==> src/rtl/ca_pkg.sv <==
// ca_pkg: shared widths, preset rule table and sequencer state codes
package ca_pkg;
  localparam int RULE_W = 8;
  localparam int COLOR_W = 6;
  localparam logic [RULE_W-1:0] PRESETS [0:7] = '{8'd30, 8'd110, 8'd22, 8'd73, 8'd90, 8'd146, 8'd105, 8'd102};
  localparam logic [1:0] IDLE = 2'd0;
  localparam logic [1:0] ARMED = 2'd1;
  localparam logic [1:0] COMMIT = 2'd2;
endpackage

==> src/rtl/btn_debounce.sv <==
// btn_debounce: two-flop synchronizer, stable-count debounce and press pulse
module btn_debounce #(
  parameter int CYCLES = 65536
) (
  input  logic clk,
  input  logic rst_n,
  input  logic raw,
  output logic press
);
  localparam int CW = $clog2(CYCLES);
  logic s1, s2, level, flip;
  logic [CW-1:0] cnt;
  assign flip = (s2 != level) && (cnt == CW'(CYCLES - 1));
  // synchronize, count disagreement with the accepted level, flip once it has held long enough
  always_ff @(posedge clk or negedge rst_n)
    if (!rst_n) begin
      s1 <= 1'b0;
      s2 <= 1'b0;
      cnt <= '0;
      level <= 1'b0;
      press <= 1'b0;
    end else begin
      s1 <= raw;
      s2 <= s1;
      cnt <= (s2 == level || flip) ? '0 : cnt + 1'b1;
      level <= level ^ flip;
      press <= flip & ~level;
    end
endmodule

==> src/rtl/ca_rule_sequencer.sv <==
// ca_rule_sequencer: frame-aligned rule selection from buttons, auto mode and manual byte
module ca_rule_sequencer
  import ca_pkg::*;
#(
  parameter int DEBOUNCE_CYCLES = 65536,
  parameter int AUTO_FRAMES = 120,
  parameter int NUM_PRESETS = 8
) (
  input  logic               clk,
  input  logic               rst_n,
  input  logic               frame_tick,
  input  logic               btn_next,
  input  logic               btn_load,
  input  logic               sw_auto,
  input  logic [RULE_W-1:0]  manual_rule,
  output logic [RULE_W-1:0]  rule,
  output logic [COLOR_W-1:0] rule_color,
  output logic [2:0]         preset_idx,
  output logic               manual_active,
  output logic               reseed
);
  localparam int FW = $clog2(AUTO_FRAMES + 1);
  logic next_press, load_press, a1, auto_on, pend_next, pend_load;
  logic do_load, do_next, do_auto, user, expire;
  logic [1:0] state;
  logic [2:0] nidx;
  logic [FW-1:0] frame_cnt;
  btn_debounce #(.CYCLES(DEBOUNCE_CYCLES)) u_next (.clk(clk), .rst_n(rst_n), .raw(btn_next), .press(next_press));
  btn_debounce #(.CYCLES(DEBOUNCE_CYCLES)) u_load (.clk(clk), .rst_n(rst_n), .raw(btn_load), .press(load_press));
  // a press landing on the tick itself is folded into that tick's commit
  always_comb begin
    state = frame_tick ? COMMIT : (pend_next | pend_load | next_press | load_press) ? ARMED : IDLE;
    expire = auto_on && (frame_cnt == FW'(AUTO_FRAMES - 1));
    do_load = (state == COMMIT) && (pend_load | load_press);
    do_next = (state == COMMIT) && !do_load && (pend_next | next_press);
    do_auto = (state == COMMIT) && !do_load && !do_next && expire;
    user = do_load | do_next;
    nidx = (preset_idx + 3'd1) & 3'(NUM_PRESETS - 1);
  end
  // auto switch sync, pending flags (every tick commits them) and auto frame counter
  always_ff @(posedge clk or negedge rst_n)
    if (!rst_n) begin
      a1 <= 1'b0;
      auto_on <= 1'b0;
      pend_next <= 1'b0;
      pend_load <= 1'b0;
      frame_cnt <= '0;
    end else begin
      a1 <= sw_auto;
      auto_on <= a1;
      pend_next <= frame_tick ? 1'b0 : pend_next | next_press;
      pend_load <= frame_tick ? 1'b0 : pend_load | load_press;
      frame_cnt <= !auto_on ? '0 : !frame_tick ? frame_cnt : (user || expire) ? '0 : frame_cnt + 1'b1;
    end
  // committed outputs change only on the frame tick
  always_ff @(posedge clk or negedge rst_n)
    if (!rst_n) begin
      rule <= PRESETS[0];
      rule_color <= 6'd15;
      preset_idx <= 3'd0;
      manual_active <= 1'b0;
      reseed <= 1'b0;
    end else begin
      reseed <= user;
      if (do_load) begin
        rule <= manual_rule;
        rule_color <= manual_rule[6:1];
        manual_active <= 1'b1;
      end else if (do_next || do_auto) begin
        preset_idx <= nidx;
        rule <= PRESETS[nidx];
        rule_color <= PRESETS[nidx][6:1];
        manual_active <= 1'b0;
      end
    end
endmodule

==> config.mk <==
export PLATFORM = ihp-sg13g2
export DESIGN_NAME = ca_rule_sequencer
export DESIGN_NICKNAME = d
export VERILOG_FILES = /design/src/rtl/ca_pkg.sv /design/src/rtl/btn_debounce.sv /design/src/rtl/ca_rule_sequencer.sv
export SDC_FILE = /design/constraint.sdc
export NUM_CORES = 1
export LEC_CHECK = 0
export BUFFER_PORTS_ARGS = -buffer_cell sg13g2_buf_2
export CORE_AREA = 18 18 123 126
export CTS_BUF_LIST = sg13g2_buf_8
export CTS_CLUSTER_SIZE = 5
export DETAILED_ROUTE_END_ITERATION = 16
export DIE_AREA = 0 0 141 144
export GPL_TIMING_DRIVEN = 0
export HOLD_SLACK_MARGIN = 0.12
export PLACE_DENSITY = 0.77
export SYNTH_ARGS = -nofsm -noshare
export SYNTH_HDL_FRONTEND = slang
export SYNTH_HIERARCHICAL = 1
export SYNTH_SLANG_ARGS = --single-unit
==> constraint.sdc <==
create_clock -name clk -period 1.1 [get_ports clk]
set_input_delay 0.055 -clock clk [delete_from_list [all_inputs] [get_ports clk]]
set_output_delay 0.055 -clock clk [all_outputs]
set_load 0.02 [all_outputs]
Word level (Yosys, flattened, before mapping)
Memory sizes are Yosys's and may differ from the RTL's.
Index checks and enable logic that the tools add are counted.

storage, ports and cells
  bits in registers = 70
  bits in read-only memories = 64
  word-level logic and storage cells = 82
  output and inout bits = 19
  memories = 1
  input port bits = 14

cells by class
  equal/unequal tests = 9
  bitwise operators = 14
  multiplexer cells = 17
  reduce and logical (&&, ||, !) cells = 16
  magnitude comparators = 1
  add/sub/neg operators = 4

memories
  name              words  width  read ports  clocked after Yosys merged registers in  wr ports  line                     text
  (name not given)  8      8      1           0                                        0         ca_rule_sequencer.sv:72  rule_color <= PRESETS[nidx][6:1];

operator list
  kind                                           number
  adder 16 x 1 -> 16 bit, second input constant  2
  equality test 16 bit, second input constant    2
  2-to-1 mux 16 bit                              2
  2-to-1 mux 8 bit                               4
  2-to-1 mux 7 bit                               3
  2-to-1 mux 6 bit                               2
  logical AND 1 bit                              8
  adder 7 x 1 -> 7 bit, second input constant    1
  equality test 7 bit, second input constant     1
  bitwise OR 1 bit                               6
  2-to-1 mux 1 bit                               5
  >= comparator 4 bit, second input constant     1
  logical OR 1 bit                               4
  inverter 3 -> 4 bit                            1
  adder 3 x 1 -> 3 bit, second input constant    1
  inverter 1 bit                                 3
  AND 1 bit                                      2
  equality test 1 bit                            2
  equality test 2 bit, second input constant     1
  logical NOT 1 bit                              2
  2-to-1 mux 2 bit                               1
  inequality test 1 bit                          2
  inequality test 2 bit, second input constant   1
  AND reduction 2 bit                            1
  other kinds (2)                                3

Depth between registers and ports, before layout
Gate-level depths: netlist (run 1).

  depth in word-level cells = 16
  depth in mapped cells = 5
  mapped depth without buffers = 4

By module
The synthesis (run 1) kept the hierarchy.

by module, submodules not included
  module             cells each  seq. area each (sq um)  area each (sq um)  times used
  btn_debounce       96          979.8                   1,796.3            2
  ca_rule_sequencer  126         1,175.7                 2,200.8            1

Least setup slack after synthesis (run 1)
OpenSTA, ideal clock, no wires.

  path type = register to register
  start = reg u_load.cnt[0]
  end = reg u_load.cnt[13]
  setup time = 0.122 ns
  arrival = 0.910 ns
  required time = 0.978 ns
  setup slack = 0.068 ns
  cell stages (with the launch flop) = 5
  path buffers = 1
  clock period less this slack = 1.032 ns
  path through = dfrbpq_1 nand4_1 buf_4 nor4_1 mux2_1

between the ends
  longest elaborated chain between the ends = 4
  elaborated cells between the ends (all ways) = 5
  those cells by class = 1 x add/sub; 1 x eq/ne; 1 x mux; 2 x reduce/logical

ends and longest elaborated chain
  what                                                            line                text
  from (decl)                                                     btn_debounce.sv:12  logic [CW-1:0] cnt;
  from (signal assigned)                                          btn_debounce.sv:25  cnt <= (s2 == level || flip) ? '0 : cnt + 1'b1;
  branches (longest 3 deep; another with adder 16 x 1 -> 16 bit)  -
  2-to-1 mux 16 bit (*)                                           btn_debounce.sv:25

Mark *: on every way between the ends.
A chain may end at the register's enable or synchronous reset.

Worst setup path after layout (run 1)
Same ends and word-level chain as after synthesis.

==> flow_summary.json, run 1 <==
{
  "status": "finished with violations",
  "violations": "max-fanout violations",
  "ir_drop_v": 0.00734,
  "antenna_left": 0,
  "worstMarginPinSlew_ns": 0.340,
  "drive_gt1_share_pct": 22.6,
  "p_int_mw": 4.51,
  "fmaxAchievable_mhz": 949,
  "yosys.area_share.simple_pct": 23.1,
  "yosysUniqueCellTypes": 28,
  "final_nets": 440,
  "grt_first_pass_wirelength_um": 15800,
  "synth_comb_area_leader": "simple AND/OR/NAND/NOR gates",
  "grt_antenna_before_repair": 0,
  "clockPowerShare_pct": 32.6,
  "clkTransAtPathRegs_ns": 0.03,
  "fin_cells": 424,
  "finalCoreUtilization_pct": 64.8,
  "grt_usage_pct": 6.70,
  "total_power_mw": 5.34,
  "route.detailed.drc": 0,
  "core-area_sq_um": 11100,
  "fp.dieArea_sq_um": 20300,
  "fill_cells": 514,
  "fin_skew_ns": 0.00334,
  "setup_viol": 0,
  "synth.top_cell.area_share_pct": 54.1,
  "syn2layout_area_growth_pct": 24.0,
  "hp-class": "input port to flop",
  "grt_pass1_vias": 2661,
  "tns_ns": 0,
  "period_needed_ns": 1.05,
  "wl_metal3_um": 4250,
  "switchingPower_mw": 0.835,
  "p_per_area_nw_per_um2": 744,
  "yosys-top-cells-count": "dfrbpq_1 (64), nor2_1 (36), mux2_1 (26)",
  "avgSynthCellArea_sq_um": 18.2,
  "ys.flop_type": "dfrbpq_1",
  "stdcell_area_sq_um": 7180,
  "rows": 28,
  "vias_per_cell": 6.28,
  "synth-compound-area-share_pct": 5.23,
  "grt_max_degree": 17,
  "worst-setup-path-type": "flop to flop",
  "synthTopCellsByArea": "dfrbpq_1 (54%), mux2_1 (8.1%), nor2_1 (4.5%), nor2b_1 (3.3%), xor2_1 (2.8%)",
  "path_max_fanout": 8,
  "syn_nets": 332,
  "slew_violations": 0,
  "vias": 2662,
  "rrSetupSlack_ns": 0.05,
  "dp_slack_ns": -0.201,
  "placed_cells": 372,
  "synthMuxAreaShare_pct": 8.14,
  "endpoint": "u_load/cnt[13]",
  "hold_viol": 0,
  "yosysMostFrequentCell": "dfrbpq_1",
  "cp-end-kind": "flop",
  "crit_path_start_kind": "flop",
  "wl_metal4_um": 339,
  "cts_tree": "done",
  "r2r-end": "u_load/cnt[13]",
  "ctsHtreeMaxLevel": 4,
  "r2r_cells": 5,
  "place.gp.congestion": 0.450,
  "portBuffers": 32,
  "first_pass_iters": 4,
  "fanout_violations": 1,
  "synth_area_leader_cell": "dfrbpq_1",
  "leakage_nw": 294,
  "required_ns": 1.20,
  "start_util_pct": 52.3,
  "wl_per_cell_um": 23.1,
  "fin_hold_ws_ns": 0.142,
  "synth_warnings": 5,
  "p_sw_share_pct": 15.6,
  "wirelength_um": 9810,
  "maxCapViolations": 0,
  "fp.dieH_um": 144,
  "clkSinkCount": 64,
  "clk_latency_ns": 0.22,
  "cts_buffer_depth": 2,
  "cts_buffers": 17,
  "tapCellCount": 0,
  "wirelength_metal2_um": 5210,
  "synth_cells": 318,
  "die_w_um": 141,
  "dr.first_iter.drc_count": 147,
  "arrival_ns": 1.16,
  "dpl.hpwl_um": 6570,
  "place_area_sq_um": 6240,
  "slew_headroom_pct": 86.5,
  "cts-root-buf": "buf_8",
  "rsz0062_at_grt": "yes",
  "synth_area_sq_um": 5790,
  "synth-seq-cells": 64,
  "p_seq_share_pct": 61.2,
  "worst_slack_ns": 0.0461,
  "overflow": 0,
  "ios": 33,
  "setup.worst_path.start": "u_load/cnt[0]",
  "r2r-start": "u_load/cnt[0]",
  "finalCritPeriodShare_pct": 95.8,
  "p_comb_share_pct": 6.2,
  "synth_xor_area_share_pct": 5.26,
  "antenna_cells": 0,
  "synth_seq_area_share_pct": 54.1
}
## kinds of logic after synthesis
logic type / after synthesis
buffers and inverters: 33
multiplexers: 26
AO/OA/AOI/OAI: 30
flip-flops: 64
XOR/XNOR: 21
AND/OR/NAND/NOR: 144
## metal layers
layer / GRT usage [%] / share of wire, % / vias up
Metal4: 0.0446 / 3.5 / 0
Metal1: - / - / 1367
Metal2: 16.8 / 53 / 1217
Metal5: 0 / 0 / -
Metal3: 10.5 / 43 / 78
## flip-flops by register name, summed over array words and instances (netlist names)
name,flops
a1,1
auto_on,1
frame_cnt,7
manual_active,1
pend_load,1
pend_next,1
preset_idx,3
reseed,1
rule,8
u_load/cnt,16
u_load/level,1
u_load/press,1
u_load/s1,1
u_load/s2,1
u_next/cnt,16
u_next/level,1
u_next/press,1
u_next/s1,1
u_next/s2,1
## power by group through the flow
stage | sequential [mW] | clock, mW | combinational, mW
6_report | 3.27 | 1.74 | 0.329
4_1_cts | 3.27 | 1.77 | 0.314
3_3_place_gp | 3.29 | 0 | 0.269
5_1_grt | 3.28 | 1.88 | 0.360
3_5_place_dp | 3.29 | 0 | 0.289
2_1_floorplan | 3.30 | 0 | 0.138
## what timing repair did
action,4_1_cts,5_1_grt
hold buffers,10,0
hold endpoints to repair,11,0
setup endpoints to repair,28,37
setup buffers,5,20
resized for setup,14,24
pin swaps,6,13
## layout by cell type (no fill, tap or decap)
| master | count |
|---|---|
| o21ai_1 | 10 |
| nor4_2 | 10 |
| nor2b_1 | 21 |
| a21oi_1 | 12 |
| buf_1 | 48 |
| nand2b_1 | 7 |
| a21o_1 | 1 |
| or3_2 | 2 |
| nor2_1 | 36 |
| nand3_1 | 15 |
| dlygate4sd3_1 | 10 |
| xnor2_1 | 10 |
| mux2_1 | 26 |
| buf_2 | 40 |
| nand3b_1 | 4 |
| dfrbpq_1 | 48 |
| buf_8 | 18 |
| dfrbpq_2 | 16 |
| and4_1 | 3 |
| xor2_1 | 11 |
| nand4_1 | 14 |
| nor4_1 | 1 |
| nor3_2 | 1 |
| nand2b_2 | 1 |
| nor3_1 | 11 |
| a22oi_1 | 3 |
| nand2_1 | 9 |
| and2_1 | 5 |
| buf_4 | 8 |
| and3_1 | 2 |
| a221oi_1 | 4 |
| inv_1 | 15 |
| or2_1 | 2 |
## how the worst min path moves through the flow
stage | depth (start not counted) | to | from | slack, ns
after floorplan | 0 | a1 | sw_auto | 0.09
after global placement | 1 | a1 | sw_auto | 0.15
final | 4 | rule[3] | manual_rule[3] | 0.14
after CTS | 4 | rule[3] | manual_rule[3] | 0.13
after global routing | 4 | rule[3] | manual_rule[3] | 0.13
after detailed placement | 1 | a1 | sw_auto | 0.15
## cell type report
cell class                      count  area [sq um]  area share (%)
Multi-Input combinational cell    221          2520            35.1
Timing Repair Buffer               89           849            11.8
Inverter                           15          81.6            1.14
Sequential cell                    64          3160            44.1
Clock buffer                       17           401            5.58
Buffer                             18           165            2.30
## critical path: stages, from the launching register on
cell	delay, ns
dfrbpq_2	0.21
nand4_1	0.16
buf_4	0.12
buf_4	0.10
nor4_2	0.16
mux2_1	0.19
No activity file was read; power rests on OpenSTA's default activity.
==> inputs of run 2 (changes only) <==
- PLACE_DENSITY: 0.77 -> 0.78
==> flow_summary.json, run 2 (synthesis gave the netlist of run 1 again) <==
{
  "whs_path_depth": 5,
  "cts_tree": "done",
  "crit_chain": "and4_1 -> nand4_1 -> buf_1 -> a221oi_1 -> a21o_1",
  "tapCellCount": 0,
  "cts_buffers": 17,
  "rows": 28,
  "wl_per_cell_um": 23.7,
  "grt_usage_pct": 6.96,
  "setup_viol": 0,
  "clkSinkCount": 64,
  "ios": 33,
  "path_max_fanout": 3,
  "drive_gt1_share_pct": 22.2,
  "slew_violations": 0,
  "rsz0062_at_grt": "yes",
  "first_pass_iters": 4,
  "finalCoreUtilization_pct": 65.4,
  "mostFrequentLayoutCells": "buf_1 (54), dfrbpq_1 (48), buf_2 (41)",
  "fill_cells": 513,
  "critical-path-max-stage-delay_ns": 0.19,
  "worst-setup-path-type": "flop to flop",
  "grt_antenna_before_repair": 0,
  "fanout_violations": 1,
  "required_ns": 1.21,
  "final_nets": 449,
  "vias": 2674,
  "seq_area_sq_um": 3160,
  "grt_first_pass_wirelength_um": 16200,
  "start_util_pct": 52.3,
  "cp-end-kind": "flop",
  "worst_slack_ns": 0.0430,
  "ir_drop_v": 0.00683,
  "slew_headroom_pct": 90.3,
  "antenna_left": 0,
  "cts_buffer_depth": 2,
  "crit_path_start_kind": "flop",
  "place.gp.congestion": 0.450,
  "status": "finished with violations",
  "ctsHtreeMaxLevel": 4,
  "crit_cells": 5,
  "antenna_cells": 0,
  "dpl.hpwl_um": 6580,
  "clkTransAtPathRegs_ns": 0.03,
  "wirelength_um": 10300,
  "fp.dieH_um": 144,
  "grt_max_degree": 17,
  "violations": "max-fanout violations",
  "rrSetupSlack_ns": 0.04,
  "grt_pass1_vias": 2684,
  "vias_per_cell": 6.18,
  "dp_slack_ns": -0.184,
  "fmaxAchievable_mhz": 946,
  "core-area_sq_um": 11100,
  "fp.dieArea_sq_um": 20300,
  "portBuffers": 32,
  "worstMarginPinSlew_ns": 0.242,
  "tns_ns": 0,
  "multi_input_area_sq_um": 2510,
  "layout_commonest_cell": "buf_1",
  "path_buf_inv": 1,
  "syn2layout_area_growth_pct": 25.1,
  "overflow": 0,
  "die_w_um": 141,
  "cts-root-buf": "buf_8",
  "finalCritPeriodShare_pct": 96.1,
  "slowest_stage": "dfrbpq_2",
  "maxCapViolations": 0,
  "dr.first_iter.drc_count": 231,
  "period_needed_ns": 1.06,
  "hold_viol": 0,
  "arrival_ns": 1.16,
  "leakage_nw": 289,
  "reg_top3": "u_load/cnt (16), u_next/cnt (16), rule (8)",
  "path_delay_family": "simple AND/OR/NAND/NOR gates",
  "r2r_cells": 5,
  "p_per_area_nw_per_um2": 737,
  "clk_latency_ns": 0.22,
  "hp-class": "input port to flop",
  "route.detailed.drc": 0,
  "fin_skew_ns": 0.00754
}
-- run 2: changes by cell type in the layout (fill, tap and decap cells not counted), sizes merged --
cell         delta
dlygate4sd3     +2
buf             +7
-- run 2: per-stage QoR --
step | instance area [sq um] | hold WS, ns | power [mW] | std cells
after CTS | 6980 | 0.121 | 5.34 | 411
after global routing | 7250 | 0.161 | 5.53 | 433
after global placement | 6080 | 0.146 | 3.56 | 350
final | 7250 | 0.169 | 5.34 | 433
after detailed placement | 6240 | 0.146 | 3.58 | 372
after floorplan | 5790 | 0.0872 | 3.44 | 318
-- run 2: timing repair --
action / in CTS / in global routing
hold buffers: 11 / 1
hold endpoints to repair: 11 / 1
endpoints found under the setup margin: 27 / 43
pin swaps: 5 / 12
gates resized for setup: 13 / 26
gates cloned: 0 / 0
setup buffers: 11 / 22
-- run 2: worst min-delay path: stages --
cell and delay [ns]:
buf_2 0.08, buf_1 0.09, nand2_1 0.04, a21oi_1 0.04
xor2_1 0.05
-- run 2: worst paths after layout --
path                                   start            end
worst max-delay path            frame_cnt[2]        rule[0]
worst min-delay path              frame_tick  preset_idx[0]
worst max register to register  frame_cnt[2]        rule[0]
worst min register to register     u_load/s1      u_load/s2
max in group asynchronous              rst_n             a1
min in group asynchronous              rst_n        rule[1]
-- run 2: metal layers --
metal	up-vias	track usage, %	routed length [um]
Metal4	0	0.156	386
Metal2	1219	17.2	5410
Metal5	-	0	0
Metal1	1385	-	-
Metal3	70	11.1	4460
-- run 2: cell type report --
cell class | instances | area share (%)
buffer | 18 | 2.15
clock buffer | 17 | 5.53
inverter | 15 | 1.13
multi-input combinational | 221 | 34.6
sequential | 64 | 43.7
timing repair buffer | 98 | 12.9
-- run 2: power by group --
group          internal, mW  total (mW)  switching, mW
Combinational         0.154       0.338          0.185
Clock                  1.12        1.73          0.610
Sequential             3.24        3.27         0.0352
==> inputs of run 3 (changes only) <==
- CORE_AREA: 18 18 123 126 -> 18 18 104 149
- DIE_AREA: 0 0 141 144 -> 0 0 122 167
- RECOVER_POWER: not set -> 25
==> flow_summary.json, run 3 (synthesis gave the netlist of run 1 again) <==
{
  "hold_viol": 0,
  "grt_pass1_vias": 2533,
  "period_needed_ns": 1.08,
  "route.detailed.drc": 0,
  "fmaxAchievable_mhz": 928,
  "core-area_sq_um": 11000,
  "fp.dieH_um": 167,
  "grt_antenna_before_repair": 0,
  "final_nets": 448,
  "rows": 34,
  "grt_usage_pct": 6.98,
  "cts_buffer_depth": 2,
  "status": "finished with violations",
  "gr-usage-metal4_pct": 0.0661,
  "fin_cells": 432,
  "total_power_mw": 5.34,
  "portBuffers": 32,
  "cp-end-kind": "flop",
  "grt_first_pass_wirelength_um": 15900,
  "place.gp.congestion": 0.455,
  "wirelength_metal2_um": 5890,
  "start_util_pct": 52.8,
  "syn2layout_area_growth_pct": 25.5,
  "clkSinkCount": 64,
  "grt_max_degree": 17,
  "ir_drop_v": 0.00650,
  "crit_path_start_kind": "flop",
  "leakage_nw": 284,
  "path_max_fanout": 8,
  "cts_tree": "done",
  "placed_cells": 372,
  "fanout_violations": 1,
  "clkTransAtPathRegs_ns": 0.03,
  "fin_skew_ns": 0.00575,
  "hp-class": "input port to flop",
  "use_metal3_pct": 9.66,
  "worstMarginPinSlew_ns": 0.286,
  "cts_buffers": 17,
  "dr.first_iter.drc_count": 165,
  "top_usage_layer": "Metal2",
  "wl_per_cell_um": 23.5,
  "wl_metal3_um": 3900,
  "dpl.hpwl_um": 6930,
  "fp.dieArea_sq_um": 20400,
  "tns_ns": 0,
  "cts-root-buf": "buf_8",
  "finalCritPeriodShare_pct": 98.0,
  "violations": "max-fanout violations",
  "tapCellCount": 0,
  "wl_metal4_um": 346,
  "ios": 33,
  "wirelength_um": 10100,
  "clk_latency_ns": 0.22,
  "layout_commonest_cell": "buf_1",
  "rsz0062_at_grt": "yes",
  "ctsHtreeMaxLevel": 4,
  "overflow": 0,
  "setup_viol": 0,
  "maxCapViolations": 0,
  "vias_per_cell": 6.16,
  "mostFrequentLayoutCells": "buf_1 (55), dfrbpq_1 (48), buf_2 (43)",
  "arrival_ns": 1.18,
  "antenna_left": 0,
  "slew_headroom_pct": 88.6,
  "reg_top3": "u_load/cnt (16), u_next/cnt (16), rule (8)",
  "antenna_cells": 0,
  "required_ns": 1.20,
  "metal2_usage_pct": 19.0,
  "die_w_um": 122,
  "first_pass_iters": 4,
  "slew_violations": 0,
  "vias": 2662,
  "worst-setup-path-type": "flop to flop",
  "p_per_area_nw_per_um2": 735,
  "drive_gt1_share_pct": 22.7
}
-- run 3: cell count changes in the layout (fill, tap and decap cells not counted), moves of 2 or more --
cell           before  now
buf_4               9    4
buf_8              17   19
buf_2              41   43
dlygate4sd3_1      12   10
-- run 3: timing repair --
item / 4_1_cts / 5_1_grt
hold buffers: 10 / 0
hold endpoints to repair: 10 / 0
gates resized for setup: 15 / 29
setup endpoints to repair: 22 / 39
pin swaps: 7 / 13
setup buffers: 11 / 22
-- run 3: final timing paths --
kind / endpoint / slack (ns) / startpoint / cells past startpoint
worst max-delay path: u_load/cnt[14] / 0.02 / u_load/cnt[0] / 5
worst min-delay path: rule[3] / 0.14 / manual_rule[3] / 4
worst max register to register: u_load/cnt[14] / 0.02 / u_load/cnt[0] / 5
worst min register to register: auto_on / 0.19 / a1 / 0
max in group asynchronous: u_load/s1 / 0.33 / rst_n / 4
min in group asynchronous: u_next/cnt[9] / 0.16 / rst_n / 2
-- run 3: area by class of cell --
type / instances / area, sq um
fill: 511 / 3710
inverter: 15 / 81.6
multi-input combinational: 221 / 2520
sequential: 64 / 3160
buffer: 18 / 156
clock buffer: 17 / 401
timing repair buffer: 97 / 947
-- run 3: critical path, cell delays in order (launching register included) --
cell and delay (ns):
dfrbpq_2 0.20, nand4_1 0.16, buf_4 0.12, buf_4 0.10, nor4_2 0.18, mux2_1 0.20
-- run 3: layer usage --
layer   vias to the layer above  share of wire, %
Metal5                        -             0.039
Metal4                        2               3.4
Metal3                       79                38
Metal2                     1193                58
Metal1                     1388                 -
-- run 3: metrics by stage --
step	instance area [sq um]	hold WS [ns]	utilization, %	setup WS, ns
6_report	7270	0.145	66.2	0.0223
3_3_place_gp	6080	0.147	55.4	-0.0560
2_1_floorplan	5790	0.0872	-	0.0683
3_5_place_dp	6240	0.146	56.9	-0.232
4_1_cts	6980	0.127	63.6	0.0000731
5_1_grt	7270	0.145	66.2	-0.0338
-- run 3: power breakdown --
| part | total [mW] | switching [mW] | internal [mW] |
|---|---|---|---|
| clock | 1.74 | 0.622 | 1.12 |
| combinational | 0.326 | 0.176 | 0.150 |
| sequential | 3.28 | 0.0386 | 3.24 |
